`config.mk`:
```
export PLATFORM = ihp-sg13g2
export DESIGN_NAME = poly_synth
export DESIGN_NICKNAME = d
export VERILOG_FILES = /design/src/rtl/synth_pkg.sv /design/src/rtl/synth_voice.sv /design/src/rtl/poly_synth.sv
export SDC_FILE = /design/constraint.sdc
export NUM_CORES = 1
export LEC_CHECK = 0
export BUFFER_PORTS_ARGS = -buffer_cell sg13g2_buf_2
export CORE_MARGIN = 24
export CORE_UTILIZATION = 55
export DETAILED_ROUTE_END_ITERATION = 8
export GPL_TIMING_DRIVEN = 1
export PLACE_DENSITY = 0.72
export SYNTH_ARGS = -nofsm -noshare
export SYNTH_HDL_FRONTEND = slang
export SYNTH_HIERARCHICAL = 1
export SYNTH_SLANG_ARGS = --single-unit
```
`constraint.sdc`:
```
create_clock -name clk -period 3.4 [get_ports clk]
set_clock_uncertainty 0.15 [all_clocks]
set_input_delay 0.34 -clock clk [delete_from_list [all_inputs] [get_ports clk]]
set_output_delay 0.34 -clock clk [all_outputs]
set_load 0.01 [all_outputs]
```
`src/rtl/synth_pkg.sv`:
```
// Shared types and helpers for the poly_synth voice engine.
//   adsr_state_t : per-voice envelope FSM state
//   LfsrPoly     : Galois feedback mask for x^16+x^14+x^13+x^11+1 (right-shifting form)
//   LfsrSeed     : LFSR reset value
//   sat_add      : min(a+b, lim)
//   sat_sub      : max(a-b, lo)
// Arguments are zero-extended into 32 bits; callers truncate back to EW bits.
package synth_pkg;

  typedef enum logic [2:0] {
    StIdle,
    StAttack,
    StDecay,
    StSustain,
    StRelease
  } adsr_state_t;

  localparam logic [15:0] LfsrPoly = 16'hB400;
  localparam logic [15:0] LfsrSeed = 16'hACE1;

  function automatic logic [31:0] sat_add(input logic [31:0] a, input logic [31:0] b,
                                          input logic [31:0] lim);
    logic [32:0] sum;
    sum = {1'b0, a} + {1'b0, b};
    return (sum >= {1'b0, lim}) ? lim : sum[31:0];
  endfunction

  function automatic logic [31:0] sat_sub(input logic [31:0] a, input logic [31:0] b,
                                          input logic [31:0] lo);
    // Compare before subtracting so a < b cannot wrap.
    logic [32:0] need;
    need = {1'b0, b} + {1'b0, lo};
    return ({1'b0, a} >= need) ? (a - b) : lo;
  endfunction

endpackage

```
`src/rtl/synth_voice.sv`:
```
// One synthesiser voice: gate edge detect, ADSR envelope FSM and free-running pulse oscillator.
// Ports:
//   clk_i, rst_ni  : clock, synchronous active-low reset
//   tick_i         : envelope update strobe from the shared prescaler
//   trig_i         : level-sensitive gate
//   ai_i/di_i/ri_i : attack/decay/release step per tick (0 behaves as 1)
//   s_i            : sustain level
//   count_max_i    : oscillator half period minus one
//   env_o, phase_o : current envelope level and oscillator phase
//   busy_o         : state is not idle
module synth_voice
  import synth_pkg::*;
#(
  parameter int unsigned EW = 8,
  parameter int unsigned CW = 16
) (
  input  logic          clk_i,
  input  logic          rst_ni,
  input  logic          tick_i,
  input  logic          trig_i,
  input  logic [EW-1:0] ai_i,
  input  logic [EW-1:0] di_i,
  input  logic [EW-1:0] s_i,
  input  logic [EW-1:0] ri_i,
  input  logic [CW-1:0] count_max_i,
  output logic [EW-1:0] env_o,
  output logic          phase_o,
  output logic          busy_o
);

  localparam logic [EW-1:0] EnvMax = '1;

  adsr_state_t   state_q, state_d;
  logic [EW-1:0] env_q, env_d;
  logic          trig_q;
  logic [CW-1:0] cnt_q, cnt_d;
  logic          phase_q, phase_d;

  logic [EW-1:0] step_a, step_d, step_r;
  logic          rise, wrap;

  assign step_a = (ai_i == '0) ? EW'(1) : ai_i;
  assign step_d = (di_i == '0) ? EW'(1) : di_i;
  assign step_r = (ri_i == '0) ? EW'(1) : ri_i;
  assign rise   = trig_i & ~trig_q;

  always_comb begin
    state_d = state_q;
    env_d   = env_q;
    // A rising gate restarts the attack from the current level in every state.
    if (rise) begin
      state_d = StAttack;
    end else begin
      case (state_q)
        StIdle: ;
        StAttack: begin
          if (!trig_i) begin
            state_d = StRelease;
          end else if (tick_i) begin
            env_d = EW'(sat_add(32'(env_q), 32'(step_a), 32'(EnvMax)));
            if (env_d == EnvMax) state_d = StDecay;
          end
        end
        StDecay: begin
          if (!trig_i) begin
            state_d = StRelease;
          end else if (s_i == EnvMax) begin
            state_d = StSustain;
            env_d   = EnvMax;
          end else if (tick_i) begin
            env_d = EW'(sat_sub(32'(env_q), 32'(step_d), 32'(s_i)));
            if (env_d == s_i) state_d = StSustain;
          end
        end
        StSustain: begin
          if (!trig_i) state_d = StRelease;
          else         env_d   = s_i;
        end
        StRelease: begin
          if (tick_i) begin
            env_d = EW'(sat_sub(32'(env_q), 32'(step_r), 32'd0));
            if (env_d == '0) state_d = StIdle;
          end
        end
        default: state_d = StIdle;
      endcase
    end
  end

  // >= rather than == so a lowered count_max wraps at once instead of overrunning.
  assign wrap    = (cnt_q >= count_max_i);
  assign cnt_d   = wrap ? '0 : cnt_q + CW'(1);
  assign phase_d = phase_q ^ wrap;

  always_ff @(posedge clk_i) begin
    if (!rst_ni) begin
      state_q <= StIdle;
      env_q   <= '0;
      trig_q  <= 1'b0;
      cnt_q   <= '0;
      phase_q <= 1'b0;
    end else begin
      state_q <= state_d;
      env_q   <= env_d;
      trig_q  <= trig_i;
      cnt_q   <= cnt_d;
      phase_q <= phase_d;
    end
  end

  assign env_o   = env_q;
  assign phase_o = phase_q;
  assign busy_o  = (state_q != StIdle);

endmodule

```
`src/rtl/poly_synth.sv`:
```
// Multi-voice pulse/ADSR synthesiser with a registered signed mixer output.
// Ports:
//   clk, rst   : clock, synchronous active-low reset
//   trig       : per-voice gate
//   ai/di/s/ri : shared ADSR timing and sustain level
//   count_max  : per-voice half period minus one, voice v at [v*CW +: CW]
//   noise_sel  : per-voice LFSR-noise select (only with POLY_SYNTH_NOISE_EN)
//   busy       : per-voice "not idle"
//   data       : signed mixed sample, one clock behind the voice state
// Build option: define POLY_SYNTH_NOISE_EN to add noise_sel and the shared 16-bit LFSR.
module poly_synth
  import synth_pkg::*;
#(
  parameter int unsigned VOICES  = 4,
  parameter int unsigned EW      = 8,
  parameter int unsigned CW      = 16,
  parameter int unsigned DW      = 16,
  parameter int unsigned ENV_DIV = 1
) (
  input  logic                 clk,
  input  logic                 rst,
  input  logic [VOICES-1:0]    trig,
  input  logic [EW-1:0]        ai,
  input  logic [EW-1:0]        di,
  input  logic [EW-1:0]        s,
  input  logic [EW-1:0]        ri,
  input  logic [VOICES*CW-1:0] count_max,
`ifdef POLY_SYNTH_NOISE_EN
  input  logic [VOICES-1:0]    noise_sel,
`endif
  output logic [VOICES-1:0]    busy,
  output logic [DW-1:0]        data
);

  localparam int unsigned SW    = EW + 1 + $clog2(VOICES);
  localparam int unsigned Shift = DW - SW;
  localparam int unsigned PW    = (ENV_DIV > 1) ? $clog2(ENV_DIV) : 1;

  logic [PW-1:0] presc_q, presc_d;
  logic          tick;

  assign tick    = (presc_q == PW'(ENV_DIV - 1));
  assign presc_d = tick ? '0 : presc_q + PW'(1);

  logic [EW-1:0]     env_v [VOICES];
  logic [VOICES-1:0] phase_v;
  logic [VOICES-1:0] sign_v;

  for (genvar v = 0; v < VOICES; v++) begin : g_voice
    synth_voice #(
      .EW(EW),
      .CW(CW)
    ) u_voice (
      .clk_i       (clk),
      .rst_ni      (rst),
      .tick_i      (tick),
      .trig_i      (trig[v]),
      .ai_i        (ai),
      .di_i        (di),
      .s_i         (s),
      .ri_i        (ri),
      .count_max_i (count_max[v*CW +: CW]),
      .env_o       (env_v[v]),
      .phase_o     (phase_v[v]),
      .busy_o      (busy[v])
    );
  end

`ifdef POLY_SYNTH_NOISE_EN
  logic [15:0] lfsr_q, lfsr_d;

  assign lfsr_d = {1'b0, lfsr_q[15:1]} ^ (lfsr_q[0] ? LfsrPoly : 16'h0000);
  assign sign_v = (noise_sel & {VOICES{lfsr_q[0]}}) | (~noise_sel & phase_v);

  always_ff @(posedge clk) begin
    if (!rst) lfsr_q <= LfsrSeed;
    else      lfsr_q <= lfsr_d;
  end
`else
  assign sign_v = phase_v;
`endif

  logic signed [SW-1:0] sum;
  logic        [DW-1:0] data_d, data_q;

  always_comb begin
    logic signed [EW:0] samp;
    samp = '0;
    sum  = '0;
    for (int v = 0; v < VOICES; v++) begin
      samp = $signed({1'b0, env_v[v]});
      if (!sign_v[v]) samp = -samp;
      sum = sum + SW'(samp);
    end
    // Scale the mix so full-scale voices land near the top of the output range.
    data_d = DW'(sum) << Shift;
  end

  always_ff @(posedge clk) begin
    if (!rst) begin
      presc_q <= '0;
      data_q  <= '0;
    end else begin
      presc_q <= presc_d;
      data_q  <= data_d;
    end
  end

  assign data = data_q;

endmodule

```
==> qor.txt, run 1 <==
Unique masters post-synth - 41
Setup Buffers After CTS - 0
Reg2Reg Launch Point - g_voice[2].u_voice/env_o[3]
Worst R2R Setup Slack - 520 ps
drt pass-1 iters - 5
Setup crit end kind - flop
most frequent cell on the critical path - xnor2_1
TritonCTS clock tree - done
Levels on crit path - 13
Cell Area, Synth - 32700 sq um
TritonCTS Buffers - 49
Fin. Hold Viols - 0
H-Tree Level Count - 5
Rows - 63
wl on Metal2 - 39500 um
die area - 85300 sq um
initial antenna violation count - 0
initial drt markers - 1697
critical path's top delay family - simple AND/OR/NAND/NOR gates
Setup crit end - data[13]
final worst-path cycle share - 84.8%
max-fanout violation count - 1
Final Critical Period - 2880 ps
num tapcells - 0
clock-pin slew on the worst setup and hold paths - 30 ps
CTS Hold Buffers Added - 2
Routed Antenna Nets - 0
most common flop cell mapped by yosys - dfrbpq_1
Arrival @ worst endpoint - 2990 ps
Via density - 6.60
number of buffers and inverters on the critical path - 0
Metal4 Track Usage GR - 0.971%
total grt overflow - 0
relative slew slack - 81.4%
Reg2Reg Capture Point - data[13]
R2R cell count - 13
status - finished with violations
root buf cell - buf_8
share of cells above drive strength 1 - 6.29%
cells after synthesis - 2799
post-DP HPWL - 66800 um
Die X - 292 um
Skew-Pair Late Insertion Delay - 380 ps
Metal2 Usage GRT - 29.8%
post-cts resize count - 0
largest net degree at the start of global routing - 17
Seq/Total Area, Yosys - 19.2%
Overall Global Routing Usage - 12.4%
core region area - 58100 sq um
routed len/inst - 26.4 um
final total power - 6290 uW
RSZ-0062 raised after global routing - false
Least-Margin Pin Slew - 465 ps
number of diodes - 0
critical path type - reg2reg
max incr delay on CP - 410 ps
CTS Sinks - 128
Layout area overhead - 10.2%
first-pass GRT wire length - 127000 um
Top Ports - 122
Post-Route WL - 82200 um
Slew Limit Fails - 0
grt Metal3 use - 19.6%
HP Class - in2reg
vias in the first global route - 19400
fmax - 347 MHz
post-route setup TNS - 0 ps
PwrDens - 174 nW/um^2
Critical Path Source Type - flop
Initial Utilization - 56.4%
MaxCap Viol Count - 0
CP Launch Point - g_voice[2].u_voice/env_o[3]
Nets - 3219
crit path cell chain - nor4_1, a21oi_1, xnor2_1, xnor2_1, xnor2_1, xnor2_1, xnor2_1, a22oi_1, and4_1, a22oi_1, and4_1, nor3_2, mux2_1
CP max FO - 7
Post-route DRC - 0
Vias - 20600
Top Usage Layer GRT - Metal2
Buffers on Ports - 116
failing checks - fanout limit
slowest cell on the critical path - nor4_1
Leak - 1.53 uW
CP required - 3510 ps
CTS max path bufs - 3
synthesized flop and latch total - 128
final weighted congestion in routability-driven placement - 0.537
final setup fails - 0
routed wl Metal3 - 36000 um
Metal4 wire length - 6330 um
Chip Height - 292 um
Mean Syn Cell Area - 11.7 sq um
Syn. warnings - 7
Worst VDD drop - 4890 uV
## layer usage
metal	vias to the layer above	part of all wire (%)
Metal4	29	7.7
Metal2	9310	48
Metal5	-	0.49
Metal1	10200	-
Metal3	1019	44
## power by group
| group | internal [uW] | switching (uW) | total (uW) |
|---|---|---|---|
| registers | 2170 | 52.9 | 2220 |
| logic | 851 | 1200 | 2050 |
| clock network | 1390 | 624 | 2020 |
## cells in the final DEF (no fill, tap or decap), types with 97 or more instances in the layout
cell and count:
o21ai_1 270, nor2_1 264, xnor2_1 264, nand2_1 229
buf_1 217, a21oi_1 189, inv_1 165, dfrbpq_1 128
tiehi 128, buf_2 122, nand2b_1 113, and2_1 113
nand3_1 102, nor2b_1 97
## cells by family (layout without fill, tap and decap cells)
family                 count (synthesis)  count (layout)  synth area share, %
AO/OA/AOI/OAI                        673             673                 21.1
XOR/XNOR                             346             346                 15.3
buffers and inverters                369             557                 8.33
flip-flops                           128             128                 19.2
multiplexers                          38              38                 2.17
other                                  6             134                0.133
AND/OR/NAND/NOR                     1239            1239                 33.7
## final cells by class
cell class	instances	area, sq um
Inverter	166	905
Clock buffer	49	1500
Tie cell	134	973
Multi-Input combinational cell	2296	23700
Timing Repair Buffer	342	2730
Sequential cell	128	6270
Fill cell	3242	22000
## flip-flops by register name, summed over array words and instances, names as in the netlist
name                     cells
g_voice.u_voice/env_o       32
g_voice.u_voice/state_q     12
g_voice.u_voice/phase_o      4
presc_q                      1
data                        11
g_voice.u_voice/cnt_q       64
g_voice.u_voice/trig_q       4
## worst min path at each step
| stage | endpoint | from | slack, ps | cells past startpoint |
|---|---|---|---|---|
| floorplan | g_voice[3].u_voice/cnt_q[0] | g_voice[3].u_voice/cnt_q[0] | 120 | 1 |
| global placement | g_voice[3].u_voice/cnt_q[0] | g_voice[3].u_voice/cnt_q[0] | 150 | 1 |
| detailed placement | g_voice[3].u_voice/cnt_q[0] | g_voice[3].u_voice/cnt_q[0] | 150 | 1 |
| CTS | g_voice[0].u_voice/trig_q | trig[0] | 10 | 2 |
| global route | g_voice[0].u_voice/trig_q | trig[0] | 8 | 2 |
| finish | g_voice[0].u_voice/trig_q | trig[0] | 30 | 2 |
## stage by stage
step	util (%)	hold WS (ps)	std cells	cell area (sq um)	setup WS (ps)
2_1_floorplan	-	122	2927	33700	929
3_3_place_gp	59.5	151	3064	34500	370
3_5_place_dp	59.5	153	3064	34500	253
4_1_cts	62.1	10.9	3115	36100	563
5_1_grt	62.1	8.15	3115	36100	307
6_report	62.1	31.2	3115	36100	518
## synth_stat cells (all sizes together) (5+ instances only)
| library cell | count | area (sq um) |
|---|---|---|
| or2 | 41 | 372 |
| dfrbpq | 128 | 6270 |
| or4 | 6 | 87.1 |
| buf | 203 | 1820 |
| a21oi | 194 | 1790 |
| a21o | 48 | 610 |
| and3 | 19 | 241 |
| nor2 | 265 | 1930 |
| a221oi | 89 | 1290 |
| nand2b | 116 | 1070 |
| tiehi | 5 | 36.3 |
| inv | 166 | 905 |
| nand4 | 63 | 686 |
| and4 | 19 | 276 |
| xnor2 | 264 | 3830 |
| mux2 | 37 | 673 |
| nand3b | 30 | 381 |
| or3 | 20 | 254 |
| a22oi | 72 | 781 |
| o21ai | 270 | 2450 |
| nor2b | 100 | 918 |
| nand3 | 102 | 925 |
| xor2 | 82 | 1190 |
| and2 | 113 | 1030 |
| nor4 | 44 | 523 |
| nor3 | 72 | 697 |
| nand2 | 229 | 1660 |
Note: power is estimated with default switching activity, not from simulation.
==> run 2, diff against run 1 <==
- PLACE_DENSITY: 0.72 -> 0.75
- clock period: 3.4 -> 2.38 ns (I/O delays scaled with it)
==> run 2 against run 1 <==
Effect of this change: the flow finishes with violations (fanout limit, setup timing); cell area up 8.3%; register-to-register slack worse by 630 ps; hold slack better by 31 ps; cell count up 11%; largest cell class unchanged; clock-buffer cell count is the same; global-route usage grew 0.56 points; critical endpoint unchanged; total power increased by 51%; die area stayed put; first-iteration DRC count is 21% higher.
==> qor.txt, run 2 (same netlist as run 1, synthesis figures left out) <==
Least-Margin Pin Slew - 375 ps (-90.0 ps)
TritonCTS clock tree - done
largest net degree at the start of global routing - 17 (unchanged)
Overall Global Routing Usage - 12.9% (+0.56 points)
TritonCTS Buffers - 49 (unchanged)
CP required - 2490 ps (-1020 ps)
critical path's top delay family - XOR/XNOR gates
drt pass-1 iters - 5 (unchanged)
slowest cell on the critical path - dfrbpq_2
critical path type - reg2reg
Final Critical Period - 2490 ps (-389 ps)
total grt overflow - 0 (unchanged)
CTS Sinks - 128 (unchanged)
Most flops, register - g_voice.u_voice/cnt_q
Chip Height - 292 um (unchanged)
Largest register FFs - 64 (unchanged)
fmax - 401 MHz (+16%)
CP max FO - 5 (-2)
final setup fails - 6 (+6)
final cell count without fillers - 3450 (+11%)
routed len/inst - 25.1 um (-4.7%)
PwrDens - 243 nW/um^2 (+39%)
relative slew slack - 85.0% (+3.6 points)
most frequent cells in the layout - buf_1, o21ai_1, xnor2_1, nor2_1, nand2_1
Die X - 292 um (unchanged)
design area - 39100 sq um (+8.3%)
Slew Limit Fails - 0 (unchanged)
Vias - 22200 (+8.0%)
crit path cell chain - buf_1, nor2_2, nor2_1, xnor2_1, xnor2_1, xnor2_1, buf_1, mux2_2, nand4_1, a221oi_1, a21o_1, a22oi_1, buf_2, and4_1, nor3_2, mux2_1
Rows - 63 (unchanged)
Arrival @ worst endpoint - 2610 ps (-380 ps)
Worst VDD drop - 6630 uV (+36%)
status - finished with violations
HP Class - in2reg
max-fanout violation count - 1 (unchanged)
Nets - 3554 (+10%)
Fin. Hold Viols - 0 (unchanged)
vias in the first global route - 20500 (+5.7%)
final worst-path cycle share - 105% (+20 points)
Leak - 1.38 uW (-9.9%)
clock-pin slew on the worst setup and hold paths - 30 ps (about the same)
Skew-Pair Late Insertion Delay - 390 ps (about the same)
die area - 85300 sq um (unchanged)
hold path depth - 4 (+2)
Critical Path Source Type - flop
initial drt markers - 2057 (+21%)
number of buffers and inverters on the critical path - 3 (+3)
Inst Count DP - 3347 (+9.2%)
Top Ports - 122 (unchanged)
Initial Utilization - 56.4% (unchanged)
CTS max path bufs - 3 (unchanged)
initial antenna violation count - 0 (unchanged)
Levels on crit path - 16 (+3)
post-place setup slack - -263 ps (-516 ps)
Post-DP Area - 37000 sq um (+7.0%)
number of diodes - 0 (unchanged)
Layout area overhead - 19.4%
post-route setup TNS - -561 ps (-561 ps)
num tapcells - 0 (unchanged)
max incr delay on CP - 220 ps (-190 ps)
most frequent cell on the critical path - xnor2_1
first-pass GRT wire length - 133000 um (+5.1%)
Buffers on Ports - 116 (unchanged)
fillers - 3096 (-4.5%)
Routed Antenna Nets - 0 (unchanged)
H-Tree Level Count - 5 (unchanged)
share of cells above drive strength 1 - 8.87% (+2.6 points)
post-DP HPWL - 70000 um (+4.8%)
MaxCap Viol Count - 0 (unchanged)
most common cell after layout, fill and taps aside - buf_1
Post-Route WL - 86700 um (+5.5%)
R2R cell count - 16 (+3)
RSZ-0062 raised after global routing - true
Via density - 6.43 (-2.5%)
root buf cell - buf_8
Hold WS - 62.3 ps (+31.1 ps)
fin worst setup slack - -113 ps (-631 ps)
Setup crit end kind - flop
failing checks - fanout limit, setup timing
core region area - 58100 sq um (unchanged)
final weighted congestion in routability-driven placement - 0.552 (+2.8%)
Post-route DRC - 0 (unchanged)
[run 2: stage by stage]
stage	util [%]	total power (uW)
after CTS	66.8	9350
after detailed placement	63.6	6340
final	67.3	9490
after floorplan	-	5390
after global placement	63.6	6220
after global routing	67.3	9980
[run 2: per-layer routing]
layer	global-route usage (%)	routed length [um]	part of all wire, %
Metal4	1.21	8430	9.7
Metal2	31.9	41400	48
Metal5	0.0323	385	0.44
Metal3	19.8	36500	42
[run 2: final timing paths]
check | slack, ps | from | to
worst max-delay path | -110 | g_voice[0].u_voice/env_o[0] | data[13]
worst min-delay path | 60 | rst | g_voice[1].u_voice/env_o[4]
worst max register to register | -110 | g_voice[0].u_voice/env_o[0] | data[13]
worst min register to register | 170 | g_voice[0].u_voice/cnt_q[0] | g_voice[0].u_voice/cnt_q[0]
[run 2: worst register-to-register path: stages, from the launching register on]
cell and delay, ps:
dfrbpq_2 220, buf_1 120, nor2_2 50, nor2_1 70, xnor2_1 150, xnor2_1 140, xnor2_1 170, buf_1 110
mux2_2 140, nand4_1 120, a221oi_1 200, a21o_1 160, a22oi_1 90, buf_2 120, and4_1 90, nor3_2 120
mux2_1 180
[run 2: cell type report]
cell class	instances	area, sq um	area share (%)
clock buffers	49	1500	3.85
inverters	166	905	2.32
multi-input cells	2296	23800	60.9
flip-flops and latches	128	6280	16.1
tie cells	134	973	2.49
repair buffers	677	5620	14.4
[run 2: where the power goes]
| part | switching (uW) | internal (uW) |
|---|---|---|
| clock | 875 | 1990 |
| combinational | 1910 | 1540 |
| sequential | 65.1 | 3100 |
| total | 2850 | 6630 |
[run 2: repair_timing]
item	in CTS	in global routing
hold endpoints to repair	8	0
cloned	0	0
resized for setup	10	31
setup buffers	26	25
endpoints found under the setup margin	8	49
pin swaps	17	28
hold buffers	4	0
==> run 3, diff against run 2 <==
- BUFFER_PORTS_ARGS: -buffer_cell sg13g2_buf_2 -> default
- DONT_BUFFER_PORTS: default -> 1
- PLACE_DENSITY: 0.75 -> 0.72
==> run 3 against run 2 <==
Effect of this change: clock-buffer cell count unchanged; first-iteration DRC count shrank 4.5%; hold slack worse by 100 ps; critical path type unchanged; core utilization shrank 5.0 points; fmax rose by 2.5%; sequential power is essentially flat; clock power is essentially flat; the run ends with hold timing, fanout limit, setup timing unresolved; non-clock buffer count decreased by 374; largest power group is now registers; die area is the same; combinational power is 19% lower; global-route usage shrank 0.65 points; cell area fell by 7.4%.
==> qor.txt, run 3 (same netlist as run 1, synthesis figures left out) <==
status - finished with violations
failing checks - hold timing, fanout limit, setup timing
Levels on crit path - 15 (-1)
WHS Endpoint - data[13]
share of cells above drive strength 1 - 4.13% (-4.7 points)
Int Pwr - 6360 uW (-4.1%)
final setup fails - 1 (-5)
Skew-Pair Late Insertion Delay - 390 ps (about the same)
routed wl Metal3 - 36300 um (-0.58%)
number of diodes - 0 (unchanged)
crit path cell chain - nand2b_1, xnor2_1, buf_2, xnor2_1, xnor2_1, a221oi_1, buf_2, buf_1, nand2_1, a22oi_1, and4_1, a22oi_1, and4_1, nor3_2, mux2_1
CTS Sinks - 128 (unchanged)
top routing layer in use - Metal5
first-pass GRT wire length - 126000 um (-5.7%)
TritonCTS clock tree - done
most common cell after layout, fill and taps aside - o21ai_1
Final Critical Period - 2430 ps (-60.4 ps)
initial antenna violation count - 0 (unchanged)
largest net degree at the start of global routing - 56 (+39)
Via density - 6.64 (+3.3%)
CTS max path bufs - 3 (unchanged)
combinational power share - 31.7% (-4.7 points)
Reg2Reg Capture Point - data[13]
max-fanout violation count - 1 (unchanged)
Initial Utilization - 56.4% (unchanged)
Largest register FFs - 64 (unchanged)
Top Ports - 122 (unchanged)
Hold Crit Start - rst
Hold WS - -41.7 ps (-104 ps)
routed len/inst - 26.9 um (+6.9%)
hold path depth - 2 (-2)
Seq pwr share - 36.0% (+2.7 points)
Routed Antenna Nets - 0 (unchanged)
Least-Margin Pin Slew - 436 ps (+60.2 ps)
Buffers on Ports - 0 (-100%)
core region area - 58100 sq um (unchanged)
fmax - 411 MHz (+2.5%)
Die X - 292 um (unchanged)
total grt overflow - 0 (unchanged)
Switch Pwr - 2490 uW (-13%)
most frequent cell on the critical path - xnor2_1
R2R cell count - 15 (-1)
Most flops, register - g_voice.u_voice/cnt_q
Metal4 wire length - 6470 um (-23%)
Setup crit end kind - flop
fin worst setup slack - -52.8 ps (+60.4 ps)
max incr delay on CP - 220 ps (about the same)
initial drt markers - 1965 (-4.5%)
Layout area overhead - 10.6%
Post-route DRC - 0 (unchanged)
most frequent cells in the layout - o21ai_1, xnor2_1, nor2_1, nand2_1, buf_1
Vias - 20400 (-7.9%)
TritonCTS Buffers - 49 (unchanged)
Nets - 3180 (-11%)
critical path's top delay family - simple AND/OR/NAND/NOR gates
number of buffers and inverters on the critical path - 3 (unchanged)
PwrDens - 245 nW/um^2 (+0.73%)
RSZ-0062 raised after global routing - true
Chip Height - 292 um (unchanged)
post-place setup slack - -112 ps (+151 ps)
die area - 85300 sq um (unchanged)
H-Tree Level Count - 5 (unchanged)
Critical Path Source Type - flop
Clock Power Share - 32.3% (+2.1 points)
wl on Metal2 - 39800 um (-4.0%)
Sw Share - 28.1% (-2.0 points)
HP Class - in2reg
vias in the first global route - 18900 (-8.1%)
Overall Global Routing Usage - 12.3% (-0.65 points)
Rows - 63 (unchanged)
num tapcells - 0 (unchanged)
Post-Route WL - 82700 um (-4.7%)
Leak - 1.52 uW (+10%)
slowest cell on the critical path - dfrbpq_2
post-DP HPWL - 59600 um (-15%)
Arrival @ worst endpoint - 2540 ps (-70 ps)
Fin. Hold Viols - 16 (+16)
CP required - 2490 ps (about the same)
Slew Limit Fails - 0 (unchanged)
final worst-path cycle share - 102% (-2.5 points)
final weighted congestion in routability-driven placement - 0.507 (-8.0%)
Worst VDD drop - 7930 uV (+20%)
drt pass-1 iters - 5 (unchanged)
clock-pin slew on the worst setup and hold paths - 30 ps (about the same)
critical path type - reg2reg
root buf cell - buf_8
Worst R2R Setup Slack - -50 ps (+60 ps)
MaxCap Viol Count - 0 (unchanged)
relative slew slack - 82.6% (-2.4 points)
CP max FO - 6 (+1)
Reg2Reg Launch Point - g_voice[0].u_voice/env_o[0]
==> run 3: cell count changes in the layout (fill, tap and decap cells not counted), moves of 13 or more <==
cell	before	now
dlygate4sd3_1	4	50
buf_2	181	31
buf_8	47	34
buf_1	462	218
buf_4	16	3
==> run 3: worst max-delay path by stage <==
stage                                      startpoint                          end  slack, ps
after CTS                 g_voice[3].u_voice/env_o[0]                     data[13]        -20
final                     g_voice[0].u_voice/env_o[0]                     data[13]        -50
after global routing      g_voice[0].u_voice/env_o[0]                     data[13]       -180
after detailed placement                        di[2]  g_voice[2].u_voice/env_o[0]       -110
after floorplan           g_voice[0].u_voice/env_o[0]                     data[13]         10
after global placement                          di[2]  g_voice[2].u_voice/env_o[2]        -10
==> run 3: repair_timing <==
action	in CTS	in global routing
gates cloned	0	0
hold buffers	46	5
endpoints found under the hold margin	51	14
endpoints found under the setup margin	7	43
setup buffers	1	40
pin swaps	3	48
resized for setup	8	26
==> run 3: layer usage <==
layer   up-vias  track usage [%]
Metal4       23            0.755
Metal5        -                0
Metal2     9310             29.8
Metal3      976             19.6
Metal1    10100                -
==> run 3: cell type report <==
| type | instances | area (sq um) |
|---|---|---|
| Multi-Input combinational cell | 2296 | 23800 |
| Fill cell | 3287 | 21900 |
| Sequential cell | 128 | 6280 |
| Timing Repair Buffer | 303 | 2750 |
| Clock buffer | 49 | 1500 |
| Tie cell | 134 | 973 |
| Inverter | 166 | 907 |
==> run 3: power by group through the flow <==
stage          Sequential (uW)  Clock (uW)  Combinational [uW]
2_1_floorplan             3170           0                2220
3_3_place_gp              3210           0                2530
3_5_place_dp              3210           0                2610
4_1_cts                   3190        2900                2700
5_1_grt                   3200        3030                3070
6_report                  3180        2860                2810
==> run 3: per-stage QoR <==
stage	TNS [ps]	utilization (%)	cell area [sq um]	power (uW)	instances
after floorplan	0	-	33700	5390	2927
after global placement	-13.4	57.6	33400	5740	2937
after detailed placement	-755	57.6	33400	5820	2937
after CTS	-20.0	61.5	35700	8780	3033
after global routing	-923	62.3	36200	9290	3076
final	-52.8	62.3	36200	8850	3076
